[src/rtl/fifo_pkg.sv]
// rtl/fifo_pkg.sv - shared FIFO constants and skid-buffer operation encoding
package fifo_pkg;

  localparam int FIFO_DATA_WIDTH = 32;
  localparam int FIFO_ADDR_WIDTH = 3;
  localparam int SKID_DEPTH      = 2;
  localparam int SKID_CNT_WIDTH  = 2;

  // {push, pop} pair as seen by the skid buffer in one cycle
  typedef enum logic [1:0] {
    SKID_IDLE = 2'b00,
    SKID_POP  = 2'b01,
    SKID_PUSH = 2'b10,
    SKID_BOTH = 2'b11
  } skid_op_e;

endpackage

[src/rtl/fifo_read_stage_if.sv]
// rtl/fifo_read_stage_if.sv - valid/ready word stream toward the downstream stage
interface fifo_read_stage_if #(
  parameter int DATA_WIDTH = 32
);

  logic                  valid;
  logic                  ready;
  logic [DATA_WIDTH-1:0] data;

  modport master (output valid, output data, input ready);
  modport slave  (input valid, input data, output ready);

endinterface

[src/rtl/rd_skid_buffer.sv]
// rtl/rd_skid_buffer.sv - 2-entry in-order skid buffer with push/pop/flush
module rd_skid_buffer
  import fifo_pkg::*;
#(
  parameter int DATA_WIDTH = FIFO_DATA_WIDTH
) (
  input  logic                      clk,
  input  logic                      reset,
  input  logic                      flush,
  input  logic                      push,
  input  logic [DATA_WIDTH-1:0]     push_data,
  input  logic                      pop,
  output logic                      valid,
  output logic [DATA_WIDTH-1:0]     head,
  output logic [SKID_CNT_WIDTH-1:0] count
);

  logic [DATA_WIDTH-1:0]     entry0;
  logic [DATA_WIDTH-1:0]     entry1;
  logic [SKID_CNT_WIDTH-1:0] count_q;
  skid_op_e                  op;

  assign op = skid_op_e'({push, pop});

  // entry0 is always the head; a pop shifts entry1 forward, flush drops everything
  always_ff @(posedge clk) begin
    if (reset) begin
      count_q <= '0;
      entry0  <= '0;
      entry1  <= '0;
    end else if (flush) begin
      count_q <= '0;
    end else begin
      case (op)
        SKID_PUSH: begin
          if (count_q == '0) entry0 <= push_data;
          else               entry1 <= push_data;
          count_q <= count_q + SKID_CNT_WIDTH'(1);
        end
        SKID_POP: begin
          entry0  <= entry1;
          count_q <= count_q - SKID_CNT_WIDTH'(1);
        end
        SKID_BOTH: begin
          if (count_q == SKID_CNT_WIDTH'(1)) begin
            entry0 <= push_data;
          end else begin
            entry0 <= entry1;
            entry1 <= push_data;
          end
        end
        default: ;
      endcase
    end
  end

  assign valid = (count_q != '0);
  assign head  = entry0;
  assign count = count_q;

endmodule

[src/rtl/fifo_read_stage.sv]
// rtl/fifo_read_stage.sv - async FIFO read-side drain stage; FIFO_RD_PARITY_EN enables parity check
module fifo_read_stage
  import fifo_pkg::*;
#(
  parameter int DATA_WIDTH = FIFO_DATA_WIDTH,
  parameter int ADDR_WIDTH = FIFO_ADDR_WIDTH
) (
  input  logic                      clk,
  input  logic                      reset,
  input  logic                      fifo_empty,
  input  logic [DATA_WIDTH:0]       fifo_r_data,
  output logic                      fifo_r_en,
  output logic [ADDR_WIDTH-1:0]     fifo_r_adrs,
  input  logic                      flush,
  fifo_read_stage_if.master         out,
  output logic [SKID_CNT_WIDTH-1:0] out_count,
  output logic                      parity_err
);

  logic       pop;
  logic       inflight;
  logic       room;
  logic [2:0] pending;

  assign pop = out.valid & out.ready;

  // Slots committed after this edge: buffered + returning word, minus the one leaving.
  // Counting the pop lets a read issue in the same cycle a stall releases.
  assign pending   = {1'b0, out_count} + {2'b00, inflight} - {2'b00, pop};
  assign room      = (pending < 3'(SKID_DEPTH));
  assign fifo_r_en = !reset & !flush & !fifo_empty & room;

  // Read pointer wraps naturally; the in-flight flag tracks the RAM's one-cycle latency
  always_ff @(posedge clk) begin
    if (reset) begin
      fifo_r_adrs <= '0;
      inflight    <= 1'b0;
    end else begin
      if (fifo_r_en) fifo_r_adrs <= fifo_r_adrs + ADDR_WIDTH'(1);
      inflight <= fifo_r_en;
    end
  end

`ifdef FIFO_RD_PARITY_EN
  logic parity_q;

  // Sticky flag on any captured word whose total parity (data + parity bit) is odd
  always_ff @(posedge clk) begin
    if (reset) begin
      parity_q <= 1'b0;
    end else if (inflight && !flush && (^fifo_r_data)) begin
      parity_q <= 1'b1;
    end
  end

  assign parity_err = parity_q;
`else
  logic unused_parity_bit;
  assign unused_parity_bit = fifo_r_data[DATA_WIDTH];
  assign parity_err        = 1'b0;
`endif

  rd_skid_buffer #(
    .DATA_WIDTH(DATA_WIDTH)
  ) u_skid (
    .clk      (clk),
    .reset    (reset),
    .flush    (flush),
    .push     (inflight),
    .push_data(fifo_r_data[DATA_WIDTH-1:0]),
    .pop      (pop),
    .valid    (out.valid),
    .head     (out.data),
    .count    (out_count)
  );

endmodule

[src/flat_wrapper.sv]
// flat-port wrapper written by rule: the top's interface ports become plain ports
module fifo_read_stage_flat import fifo_pkg::*;
#(
  parameter int DATA_WIDTH = FIFO_DATA_WIDTH,
  parameter int ADDR_WIDTH = FIFO_ADDR_WIDTH
)
  (clk, reset, fifo_empty, fifo_r_data, fifo_r_en, fifo_r_adrs, flush, out_count, parity_err, out_valid, out_data, out_ready);
  fifo_read_stage_if #(.DATA_WIDTH(DATA_WIDTH)) out_i ();
  input  logic clk;
  input  logic reset;
  input  logic fifo_empty;
  input  logic [DATA_WIDTH:0] fifo_r_data;
  output logic fifo_r_en;
  output logic [ADDR_WIDTH-1:0] fifo_r_adrs;
  input  logic flush;
  output logic [SKID_CNT_WIDTH-1:0] out_count;
  output logic parity_err;
  output wire logic [$bits(out_i.valid)-1:0] out_valid;
  output wire logic [$bits(out_i.data)-1:0] out_data;
  input wire logic [$bits(out_i.ready)-1:0] out_ready;
  assign out_valid = out_i.valid;
  assign out_data = out_i.data;
  assign out_i.ready = out_ready;
  fifo_read_stage #(.DATA_WIDTH(DATA_WIDTH), .ADDR_WIDTH(ADDR_WIDTH)) u_core (.clk(clk), .reset(reset), .fifo_empty(fifo_empty), .fifo_r_data(fifo_r_data), .fifo_r_en(fifo_r_en), .fifo_r_adrs(fifo_r_adrs), .flush(flush), .out(out_i), .out_count(out_count), .parity_err(parity_err));
endmodule
[config.mk]
export PLATFORM = ihp-sg13g2
export DESIGN_NAME = fifo_read_stage_flat
export DESIGN_NICKNAME = d
export VERILOG_FILES = /design/src/rtl/fifo_pkg.sv /design/src/rtl/fifo_read_stage_if.sv /design/src/rtl/rd_skid_buffer.sv /design/src/rtl/fifo_read_stage.sv /design/src/flat_wrapper.sv
export SDC_FILE = /design/constraint.sdc
export NUM_CORES = 1
export LEC_CHECK = 0
export BUFFER_PORTS_ARGS = -buffer_cell sg13g2_buf_4
export CORE_UTILIZATION = 60
export DETAILED_ROUTE_END_ITERATION = 16
export PLACE_DENSITY = 0.88
export SLEW_MARGIN = 10
export SYNTH_ARGS = -nofsm -noshare
export SYNTH_HDL_FRONTEND = slang
export SYNTH_SLANG_ARGS = --single-unit
export TNS_END_PERCENT = 10
[constraint.sdc]
create_clock -name clk -period 2.3 [get_ports clk]
set_clock_uncertainty 0.05 [all_clocks]
set_input_delay 0.23 -clock clk [delete_from_list [all_inputs] [get_ports clk]]
set_output_delay 0.23 -clock clk [all_outputs]
set_load 0.05 [all_outputs]
==> metrics.sh, run 1 <==
CRITPATHMOSTFREQUENTCELL='sg13g2_buf_2'
PORTBUFFERS=75
SETUP.WORST_PATH.END_CLASS='flip-flop'
VIOLATIONS='max-fanout violations'
GLOBALPLACE.CONGESTION=0.502
DIE_AREA_MM2=0.0193
SLEW_HEADROOM_PCT=84.6
OVERALL_POWER_OF_THE_COMPLETED_LAYOUT_uW=2770
GRT_USAGE_PCT=8.55
CTS_BUFFER_DEPTH=2
ANTENNADIODECOUNT=0
CHIPHEIGHT_UM=139
DATA_ARRIVAL_TIME_OF_THE_CRITICAL_PATH_NS=1.76
ROUTE.DETAILED.DRC=0
PIN_COUNT_OF_THE_BIGGEST_NET_ENTERING_GLOBAL_ROUTING=17
WORST_SLACK_NS=0.698
VIASPERCELL=5.21
GLOBAL_ROUTE_METAL2_USAGE_PCT=24.1
ANTENNA_FOUND_INITIAL=0
TIMING.CRITICAL_PATH.BUF_INV=2
SYNTH.DISTINCT_CELLS=30
GRT-BUSIEST-LAYER='Metal2'
CLK_PIN_SLEW_WORST_PATHS_NS=0.03
PLACE_INST=507
FINAL_LAYOUT_SIZE_SUFFIX_GT1_SHARE_PCT=24.5
SYNTHESIS.INSTANCES=358
POST-DP-HPWL_UM=9300
ROOT_BUFFER='sg13g2_buf_4'
GR-TOTAL-OVERFLOW=0
GRT.METAL4_USAGE_PCT=0
CTS-BUFFERS-INSERTED=17
YOSYS.AREA.TOP_TYPE_SHARE_PCT=52.8
SETUP.WORST_PATH.START_CLASS='flip-flop'
FINALWORSTPATHREQUIREDPERIOD_NS=1.60
POWER.DENSITY_mW_PER_MM2=330
CRITPATHSLOWESTCELL='sg13g2_o21ai_1'
PERIOD_SHARE_PCT=69.7
FINALMAXSLEWVIOLATIONS=0
FLOORPLAN.ROWS=27
WORSTHOLDPATHTYPE='in2reg'
FINAL-SETUP-VIOL-COUNT=0
POST_LAYOUT_NONFILLER_INSTANCES=535
GRT_FIRST_PASS_WIRELENGTH_UM=18700
CRITPATHREQUIREDTIME_NS=2.45
IOS=78
CRIT_CHAIN='nor2b_1, o21ai_1, buf_2, buf_2, mux2_1, nor2_1, nor3_2'
AREA_GROWTH_PCT=29.3
FINAL_HOLD_VIOL_COUNT=0
TIMING.SETUP.TNS_NS=0
SEQ_AREA_FRAC_SYNTH_PCT=52.8
CAP_VIOL_MAX_COUNT=0
NETS=565
CTS_HTREE_LEVELS=4
DETAILROUTE.VIA_COUNT=2789
RUN_STATUS='complete, but fails checks'
DIEWIDTH_UM=139
CTS.REPAIR_TIMING.SETUP_BUFFER_COUNT=0
WORSTMARGINPINSLEW_NS=0.387
DRTPASS1ITERATIONS=4
SYNTH-SEQ-CELLS=70
NUM_CLOCK_SINKS=70
GRT_PASS1_VIAS=2905
SYNTHESIS.AREA_MM2=0.00650
TIMING.SETUP.CRITICAL_PATH_CLASS='reg2reg'
SYNTH_TOP_AREA_CELL='sg13g2_dfrbpq_1'
DRT-TOTAL-WL_UM=11600
INITIAL_CELL_DENSITY_OF_THE_CORE_PCT=61.4
MAXCLOCKFREQUENCY_MHz=624
TAPS=0
WL_PER_CELL_UM=21.8
SETUP_REPAIR_AFTER_GLOBAL_ROUTING_MISSED_ITS_MARGIN='false'
LARGEST_DRIVER_FANOUT_ON_THE_CRITICAL_PATH=8
CORE_AREA_MM2=0.0106
MAXIMUM_VDD_IR_DROP_uV=2420
DETAILEDPLACE.WORSTSLACK_NS=0.713
SYN_AREA_PER_CELL_UM2=18.1
CRITPATHMAXSTAGEDELAY_NS=0.32
POST_CTS_RESIZE_COUNT=0
SYNTH_TOP_CELLS_BY_AREA='sg13g2_dfrbpq_1, sg13g2_mux2_1, sg13g2_nor3_2, sg13g2_nor2_1, sg13g2_nand2_1'
SYNTH_FF_TYPE='sg13g2_dfrbpq_1'
GRTUSAGEMETAL3_PCT=11.7
TIMING.CRITICAL_PATH.MAX_DELAY_FAMILY='buffers and inverters'
TOTAL_NUMBER_OF_YOSYS_WARNINGS=1
WORST_HOLD_SLACK_NS=0.0213
LAYOUT.FILLER_CELLS=413
FANOUT_VIOLATIONS=1
ANT_NETS=0
CTS.HOLD.BUFFERS_ADDED=1
CLOCK_LATENCY_ON_THE_WORST_SKEW_PAIR_NS=0.33
STATIC-LEAKAGE-POWER_uW=0.199
CTS_TREE='done'
DR.FIRST_ITER.DRC_COUNT=245
[stage by stage]
step,util [%],area [um^2]
finish,79.4,8400
floorplan,-,7000
CTS,79.4,8400
global route,79.4,8400
detailed placement,75.1,7940
global placement,75.1,7940
[synth_stat cells (all sizes together) (2+ instances only)]
library cell  instances
nor2                 69
a21oi                35
o21ai                 4
nand2b                3
and2                  2
nor2b                 5
buf                  27
dfrbpq               70
nand3                 2
nand2                64
mux2                 33
nor3                 33
xnor2                 2
[cells by family (layout without fill, tap and decap cells)]
group | after synthesis | after routing | synth area share (%)
flops | 70 | 70 | 52.8
compound gates | 39 | 39 | 5.45
other cells | 2 | 71 | 0.223
simple gates | 183 | 183 | 25.7
xor+xnor | 3 | 3 | 0.670
buf+inv | 28 | 136 | 5.95
mux | 33 | 33 | 9.24
[layout by cell type (no fill, tap or decap), drive strengths merged, types with 2 or more instances in the layout]
cell	n
a21oi	35
and2	2
buf	124
dfrbpq	70
inv	11
mux2	33
nand2	64
nand2b	3
nand3	2
nor2	69
nor2b	5
nor3	33
o21ai	4
tiehi	70
xnor2	2
[sequential cells by signal (all words and copies together), names as in the netlist]
register              cells
u_core.u_skid.entry1     32
u_core.u_skid.head       32
u_core.fifo_r_adrs        3
u_core.u_skid.count       2
u_core.inflight           1
[power breakdown]
group | total (uW) | internal [uW] | switching, uW
sequential | 1690 | 1680 | 9.96
clock | 875 | 536 | 339
combinational | 209 | 89.3 | 119
[layer usage]
layer / vias up / wire, um / part of all wire (%)
Metal2: 1203 / 6830 / 59
Metal4: 0 / 367 / 3.2
Metal3: 66 / 4440 / 38
Metal1: 1520 / - / -
Metal5: - / 0 / 0
[cell type report]
class / instances / area [um^2] / area share [%]
Clock buffer: 17 / 392 / 4.66
Clock inverter: 10 / 54.4 / 0.648
Inverter: 1 / 5.44 / 0.0648
Multi-Input combinational cell: 258 / 2670 / 31.7
Sequential cell: 70 / 3430 / 40.8
Tie cell: 71 / 515 / 6.13
Timing Repair Buffer: 108 / 1340 / 16.0
[worst paths after layout]
path	start	endpoint	slack [ns]	cells after the start
setup reg to reg	u_core.u_skid.count[0]	u_core.u_skid.head[10]	0.70	7
hold reg to reg	u_core.u_skid.entry1[29]	u_core.u_skid.entry1[29]	0.25	2
setup / recovery	u_core.u_skid.count[0]	u_core.u_skid.head[10]	0.70	7
hold / removal	reset	u_core.u_skid.entry1[12]	0.02	2
No activity file was read; power rests on OpenSTA's default activity.
==> inputs of run 2 (changes only) <==
- ABC_AREA: unset -> 1
- CORE_UTILIZATION: 60 -> 51
- PLACE_DENSITY: 0.88 -> 0.78
- clock period: 2.3 -> 1.4 ns (I/O delays scaled with it)
==> metrics.sh, run 2 <==
RUN_STATUS='complete, but fails checks'
VIOLATIONS='max-fanout violations'
PIN_COUNT_OF_THE_BIGGEST_NET_ENTERING_GLOBAL_ROUTING=17
SYNTHESIS.AREA_MM2=0.00728
POST-ROUTE-UTIL_PCT=67.8
FINAL_HOLD_VIOL_COUNT=0
AREA_GROWTH_PCT=29.9
SYNTHESIS.INSTANCES=510
ANTENNADIODECOUNT=0
FINAL_LAYOUT_SIZE_SUFFIX_GT1_SHARE_PCT=17.5
LAYOUT.FILLER_CELLS=725
CHIPHEIGHT_UM=154
GRT_USAGE_PCT=8.36
FLOORPLAN.ROWS=31
POST_LAYOUT_NONFILLER_INSTANCES=704
CRIT_CHAIN='nand2_1, nor2_1, nor2_2, nand2_2, inv_1, buf_4'
DRT-TOTAL-WL_UM=14200
MULTI_INPUT_COMB_AREA_MM2=0.00337
SEQUENTIAL_CELL_AREA_MM2=0.00343
CLK_PIN_SLEW_WORST_PATHS_NS=0.03
WORST_SLACK_NS=0.0993
TAPS=0
SYN_AREA_PER_CELL_UM2=14.3
CTS.REPAIR_TIMING.SETUP_BUFFER_COUNT=0
FINAL-SETUP-VIOL-COUNT=0
PORTBUFFERS=75
SETUP.WORST_PATH.START_CLASS='flip-flop'
SEQ_AREA_FRAC_SYNTH_PCT=47.1
LARGEST_DRIVER_FANOUT_ON_THE_CRITICAL_PATH=5
FINALWORSTPATHREQUIREDPERIOD_NS=1.30
DATA_ARRIVAL_TIME_OF_THE_CRITICAL_PATH_NS=1.11
DIE_AREA_MM2=0.0239
GRT_FIRST_PASS_WIRELENGTH_UM=22900
CRITPATHREQUIREDTIME_NS=1.21
DR.FIRST_ITER.DRC_COUNT=152
CTS-BUFFERS-INSERTED=17
TIMING.CRITICAL_PATH.MAX_DELAY_FAMILY='simple AND/OR/NAND/NOR gates'
TIMING.SETUP.TNS_NS=0
YS_TOP_CELLS_BY_COUNT='sg13g2_nand2_1, sg13g2_nor2_1, sg13g2_dfrbpq_1'
GR-TOTAL-OVERFLOW=0
IOS=78
TOTAL_NUMBER_OF_YOSYS_WARNINGS=1
DIEWIDTH_UM=154
CRITPATHSLOWESTCELL='sg13g2_dfrbpq_1'
CRITPATHMAXSTAGEDELAY_NS=0.24
STATIC-LEAKAGE-POWER_uW=0.336
SETUP_REPAIR_AFTER_GLOBAL_ROUTING_MISSED_ITS_MARGIN='true'
ANT_NETS=0
SYNTH-SEQ-CELLS=70
SYNTH_FF_TYPE='sg13g2_dfrbpq_1'
SYNTH_TOP_AREA_CELL='sg13g2_dfrbpq_1'
TIMING.CRITICAL_PATH.BUF_INV=2
TIMING.SETUP.CRITICAL_PATH_CLASS='reg2out'
YOSYS.AREA.TOP_TYPE_SHARE_PCT=47.1
PLACE_INST=673
SYNTH.DISTINCT_CELLS=25
VIASPERCELL=5.08
R2R_SETUP_SLACK_NS=0.13
NETS=734
WORSTMARGINPINSLEW_NS=0.212
SYNTH.MOST_COMMON_CELL='sg13g2_nand2_1'
MAXCLOCKFREQUENCY_MHz=769
HIGHEST_COUNT_CELLS_IN_THE_LAYOUT_IGNORING_FILL_AND_TAPS='sg13g2_nand2_1, sg13g2_nor2_1, sg13g2_buf_4'
POST-DP-HPWL_UM=11200
FINALMAXSLEWVIOLATIONS=0
SYNTH_TOP_CELLS_BY_AREA='sg13g2_dfrbpq_1, sg13g2_nand2_1, sg13g2_nor2_1, sg13g2_nand3b_1, sg13g2_nor2b_1'
NUM_CLOCK_SINKS=70
MAXIMUM_VDD_IR_DROP_uV=14600
PERIOD_SHARE_PCT=92.9
ROUTE.DETAILED.DRC=0
FANOUT_VIOLATIONS=1
GLOBALPLACE.CONGESTION=0.490
CTS_TREE='done'
DETAILEDPLACE.WORSTSLACK_NS=0.0696
CLOCK_LATENCY_ON_THE_WORST_SKEW_PAIR_NS=0.33
FINAL_COMMON_CELL='sg13g2_nand2_1'
DRTPASS1ITERATIONS=4
SETUP.WORST_PATH.END_CLASS='output port'
DETAILROUTE.VIA_COUNT=3575
CTS_HTREE_LEVELS=4
GRT_PASS1_VIAS=3630
CORE_AREA_MM2=0.0139
INITIAL_CELL_DENSITY_OF_THE_CORE_PCT=52.2
CTS_BUFFER_DEPTH=2
ANTENNA_FOUND_INITIAL=0
SLEW_HEADROOM_PCT=91.6
CAP_VIOL_MAX_COUNT=0
POWER.DENSITY_mW_PER_MM2=491
WL_PER_CELL_UM=20.1
WORSTHOLDPATHTYPE='in2reg'
ROOT_BUFFER='sg13g2_buf_4'
==> run 2: logic make-up (layout without fill, tap and decap cells) <==
| group | Yosys count | count (layout) | share of synthesized area (%) |
|---|---|---|---|
| buf+inv | 47 | 172 | 6.58 |
| other cells | 2 | 71 | 0.199 |
| simple gates | 385 | 385 | 45.2 |
| xor+xnor | 2 | 2 | 0.399 |
| compound gates | 4 | 4 | 0.499 |
| flops | 70 | 70 | 47.1 |
==> run 2: report_power, final <==
| part | internal [uW] | switching, uW | total (uW) |
|---|---|---|---|
| Combinational | 183 | 221 | 404 |
| Clock | 882 | 569 | 1450 |
| Sequential | 2760 | 17.7 | 2780 |
==> run 2: tightest hold or removal path, cell delays in order <==
cell	delay, ns
sg13g2_buf_4	0.06
sg13g2_nand3b_1	0.09
sg13g2_nand2_1	0.04
sg13g2_nor2_1	0.03
==> run 2: routing by layer <==
| layer | GRT usage [%] | wire [um] | up-vias | part of all wire (%) |
|---|---|---|---|---|
| Metal1 | - | - | 1957 | - |
| Metal2 | 22.6 | 8190 | 1566 | 58 |
| Metal3 | 12.0 | 5730 | 50 | 40 |
| Metal4 | 0.0767 | 225 | 2 | 1.6 |
| Metal5 | 0 | 4 | - | 0.028 |
==> run 2: final timing paths <==
path                                 start                       end  cells past startpoint
setup / recovery           u_core.inflight                 fifo_r_en                      6
hold reg to reg   u_core.u_skid.entry1[16]  u_core.u_skid.entry1[16]                      2
hold / removal              fifo_r_data[8]   u_core.u_skid.entry1[8]                      4
setup reg to reg    u_core.u_skid.count[0]    u_core.u_skid.head[12]                      8
==> run 2: final cells by class <==
| cell class | instances | share of cell area, % |
|---|---|---|
| sequential | 70 | 36.3 |
| multi-input combinational | 391 | 35.6 |
| timing repair buffer | 135 | 17.3 |
| clock buffer | 17 | 4.15 |
| clock inverter | 10 | 0.576 |
| inverter | 10 | 0.576 |
| tie | 71 | 5.45 |
==> run 2: metrics by stage <==
step                total power [uW]  hold WS [ns]  instance area, um^2
finish                          4640        0.0136                 9450
global route                    4790      0.000206                 9450
CTS                             4660       0.00261                 9420
detailed placement              3200         0.236                 8920
global placement                3190         0.234                 8920
floorplan                       3040         0.143                 7780
==> run 2: repair_timing <==
item	in CTS	in global routing
setup endpoints to repair	1	21
hold endpoints to repair	5	1
hold buffers	3	1
resized for setup	1	5
==> inputs of run 3 (changes only) <==
- ABC_AREA: 1 -> unset
- CORE_UTILIZATION: 51 -> 50
==> metrics.sh, run 3 (synthesized netlist as in run 1, its figures left out) <==
CRITPATHREQUIREDTIME_NS=1.21
DIEWIDTH_UM=149
FINAL_HOLD_VIOL_COUNT=0
CTS_HTREE_LEVELS=4
FANOUT_VIOLATIONS=1
MAXCLOCKFREQUENCY_MHz=758
WL_PER_CELL_UM=20.9
CTS_BUFFER_DEPTH=2
GRT_USAGE_PCT=7.92
FINAL-SETUP-VIOL-COUNT=0
FINAL_COMMON_CELL='sg13g2_buf_4'
TIMING.SETUP.CRITICAL_PATH_CLASS='reg2out'
CAP_VIOL_MAX_COUNT=0
HIGHEST_COUNT_CELLS_IN_THE_LAYOUT_IGNORING_FILL_AND_TAPS='sg13g2_buf_4, sg13g2_dfrbpq_1, sg13g2_tiehi'
DETAILROUTE.VIA_COUNT=2924
INITIAL_CELL_DENSITY_OF_THE_CORE_PCT=52.3
CLOCK_LATENCY_ON_THE_WORST_SKEW_PAIR_NS=0.34
CTS-BUFFERS-INSERTED=17
R2R.WORST_PATH.CELLS=7
ANT_NETS=0
POST-ROUTE-UTIL_PCT=73.0
SLEW_HEADROOM_PCT=91.2
FINAL_CELL_AREA_MM2=0.00906
INTPOWER_uW=3840
STATIC-LEAKAGE-POWER_uW=0.279
DR_WL_METAL4_UM=122
LARGEST_DRIVER_FANOUT_ON_THE_CRITICAL_PATH=5
IOS=78
SWITCHING_SHARE_PCT=17.0
TIMING.RR.END='u_core.u_skid.head[4]'
POST_LAYOUT_NONFILLER_INSTANCES=578
WORSTMARGINPINSLEW_NS=0.220
POWER_FRAC_CLOCK_PCT=31.3
PERIOD_SHARE_PCT=94.2
COMBINATIONAL_POWER_SHARE_PCT=8.8
FINALWORSTPATHREQUIREDPERIOD_NS=1.32
TAPS=0
DRT-TOTAL-WL_UM=12100
DR.FIRST_ITER.DRC_COUNT=204
AREA_GROWTH_PCT=39.4
GLOBALPLACE.CONGESTION=0.489
OVERALL_POWER_OF_THE_COMPLETED_LAYOUT_uW=4620
PLACED_CELL_AREA_MM2=0.00803
CRITICAL_PATH.ENDPOINT='fifo_r_en'
CLK_PIN_SLEW_WORST_PATHS_NS=0.03
NUM_CLOCK_SINKS=70
DIE_AREA_MM2=0.0222
CHIPHEIGHT_UM=149
ANTENNADIODECOUNT=0
PIN_COUNT_OF_THE_BIGGEST_NET_ENTERING_GLOBAL_ROUTING=17
POWER.DENSITY_mW_PER_MM2=510
CORE_AREA_MM2=0.0124
FINAL_LAYOUT_SIZE_SUFFIX_GT1_SHARE_PCT=24.6
PORTBUFFERS=75
SETUP.WORST_PATH.START_CLASS='flip-flop'
FINALMAXSLEWVIOLATIONS=0
ROOT_BUFFER='sg13g2_buf_4'
NETS=608
WORSTHOLDPATHTYPE='in2reg'
POST-DP-HPWL_UM=9300
PLACE_INST=515
GRT_FIRST_PASS_WIRELENGTH_UM=19700
MAXIMUM_VDD_IR_DROP_uV=11300
TOTAL_SWITCHING_POWER_uW=785
DRTPASS1ITERATIONS=4
ANTENNA_FOUND_INITIAL=0
R2R_SETUP_SLACK_NS=0.09
GR-TOTAL-OVERFLOW=0
FLOORPLAN.ROWS=29
SETUP.WORST_PATH.END_CLASS='output port'
DATA_ARRIVAL_TIME_OF_THE_CRITICAL_PATH_NS=1.13
POWER.SEQUENTIAL.FRACTION_PCT=60.0
VIASPERCELL=5.06
GRT_PASS1_VIAS=3155
CTS_TREE='done'
WL_METAL3_UM=4800
ROUTEDLENGTHMETAL2_UM=7140
ROUTE.DETAILED.DRC=0
WORST_R2R_STARTPOINT='u_core.u_skid.count[0]'
TIMING.SETUP.TNS_NS=0
RUN_STATUS='complete, but fails checks'
WORSTSETUPSTARTPOINT='u_core.inflight'
VIOLATIONS='max-fanout violations'
## run 3: changes by cell type in the layout (fill, tap and decap cells not counted), sizes merged, moves of 5 or more
cell	change
nand2	-77
nor2	-66
nand3b	-63
mux2	+33
a21oi	+32
nor3	+32
dlygate4sd3	+30
nor2b	-28
buf	-14
inv	-9
nand3	-5
## run 3: cell type report
type / instances / area [um^2]
clock inverters: 10 / 54.4
flip-flops and latches: 70 / 3430
tie cells: 71 / 515
repair buffers: 151 / 1980
clock buffers: 17 / 392
fillers: 556 / 3360
inverters: 1 / 5.44
multi-input cells: 258 / 2680
## run 3: worst min-delay path by stage
stage | from | endpoint | slack [ns] | depth (start not counted)
2_1_floorplan | flush | u_core.u_skid.count[0] | 0.15 | 1
5_1_grt | out_ready | u_core.u_skid.count[1] | 0.04 | 4
4_1_cts | out_ready | u_core.u_skid.count[1] | 0.04 | 4
6_report | out_ready | u_core.u_skid.count[1] | 0.05 | 4
3_5_place_dp | u_core.u_skid.entry1[4] | u_core.u_skid.entry1[4] | 0.24 | 2
3_3_place_gp | u_core.u_skid.entry1[4] | u_core.u_skid.entry1[4] | 0.23 | 2
## run 3: worst max-delay path, cell delays in order (launching register included)
cell and delay, ns:
sg13g2_dfrbpq_1 0.22, sg13g2_nand2b_1 0.13, sg13g2_o21ai_1 0.18, sg13g2_and2_1 0.14, sg13g2_buf_4 0.13
## run 3: power by group through the flow
stage	registers, uW	logic (uW)	clock network, uW
floorplan	2860	149	0
global placement	2800	336	0
detailed placement	2800	340	0
CTS	2770	402	1470
global route	2770	437	1560
finish	2770	405	1440
## run 3: timing repair
action / in CTS / in global routing
endpoints found under the setup margin: 0 / 23
setup buffers: 0 / 2
hold buffers: 34 / 0
resized for setup: 0 / 4
hold endpoints to repair: 35 / 0
## run 3: metal layers
layer | up-vias | track usage, % | share of wire, %
Metal1 | 1597 | - | -
Metal2 | 1288 | 21.8 | 59
Metal3 | 39 | 11.1 | 40
Metal4 | 0 | 0 | 1.0
Metal5 | - | 0 | 0
## run 3: stage by stage
step / hold slack [ns] / setup WS [ns]
finish: 0.0491 / 0.0816
global placement: 0.233 / 0.133
floorplan: 0.149 / 0.0518
CTS: 0.0357 / 0.0111
global route: 0.0353 / -0.0176
detailed placement: 0.238 / 0.104
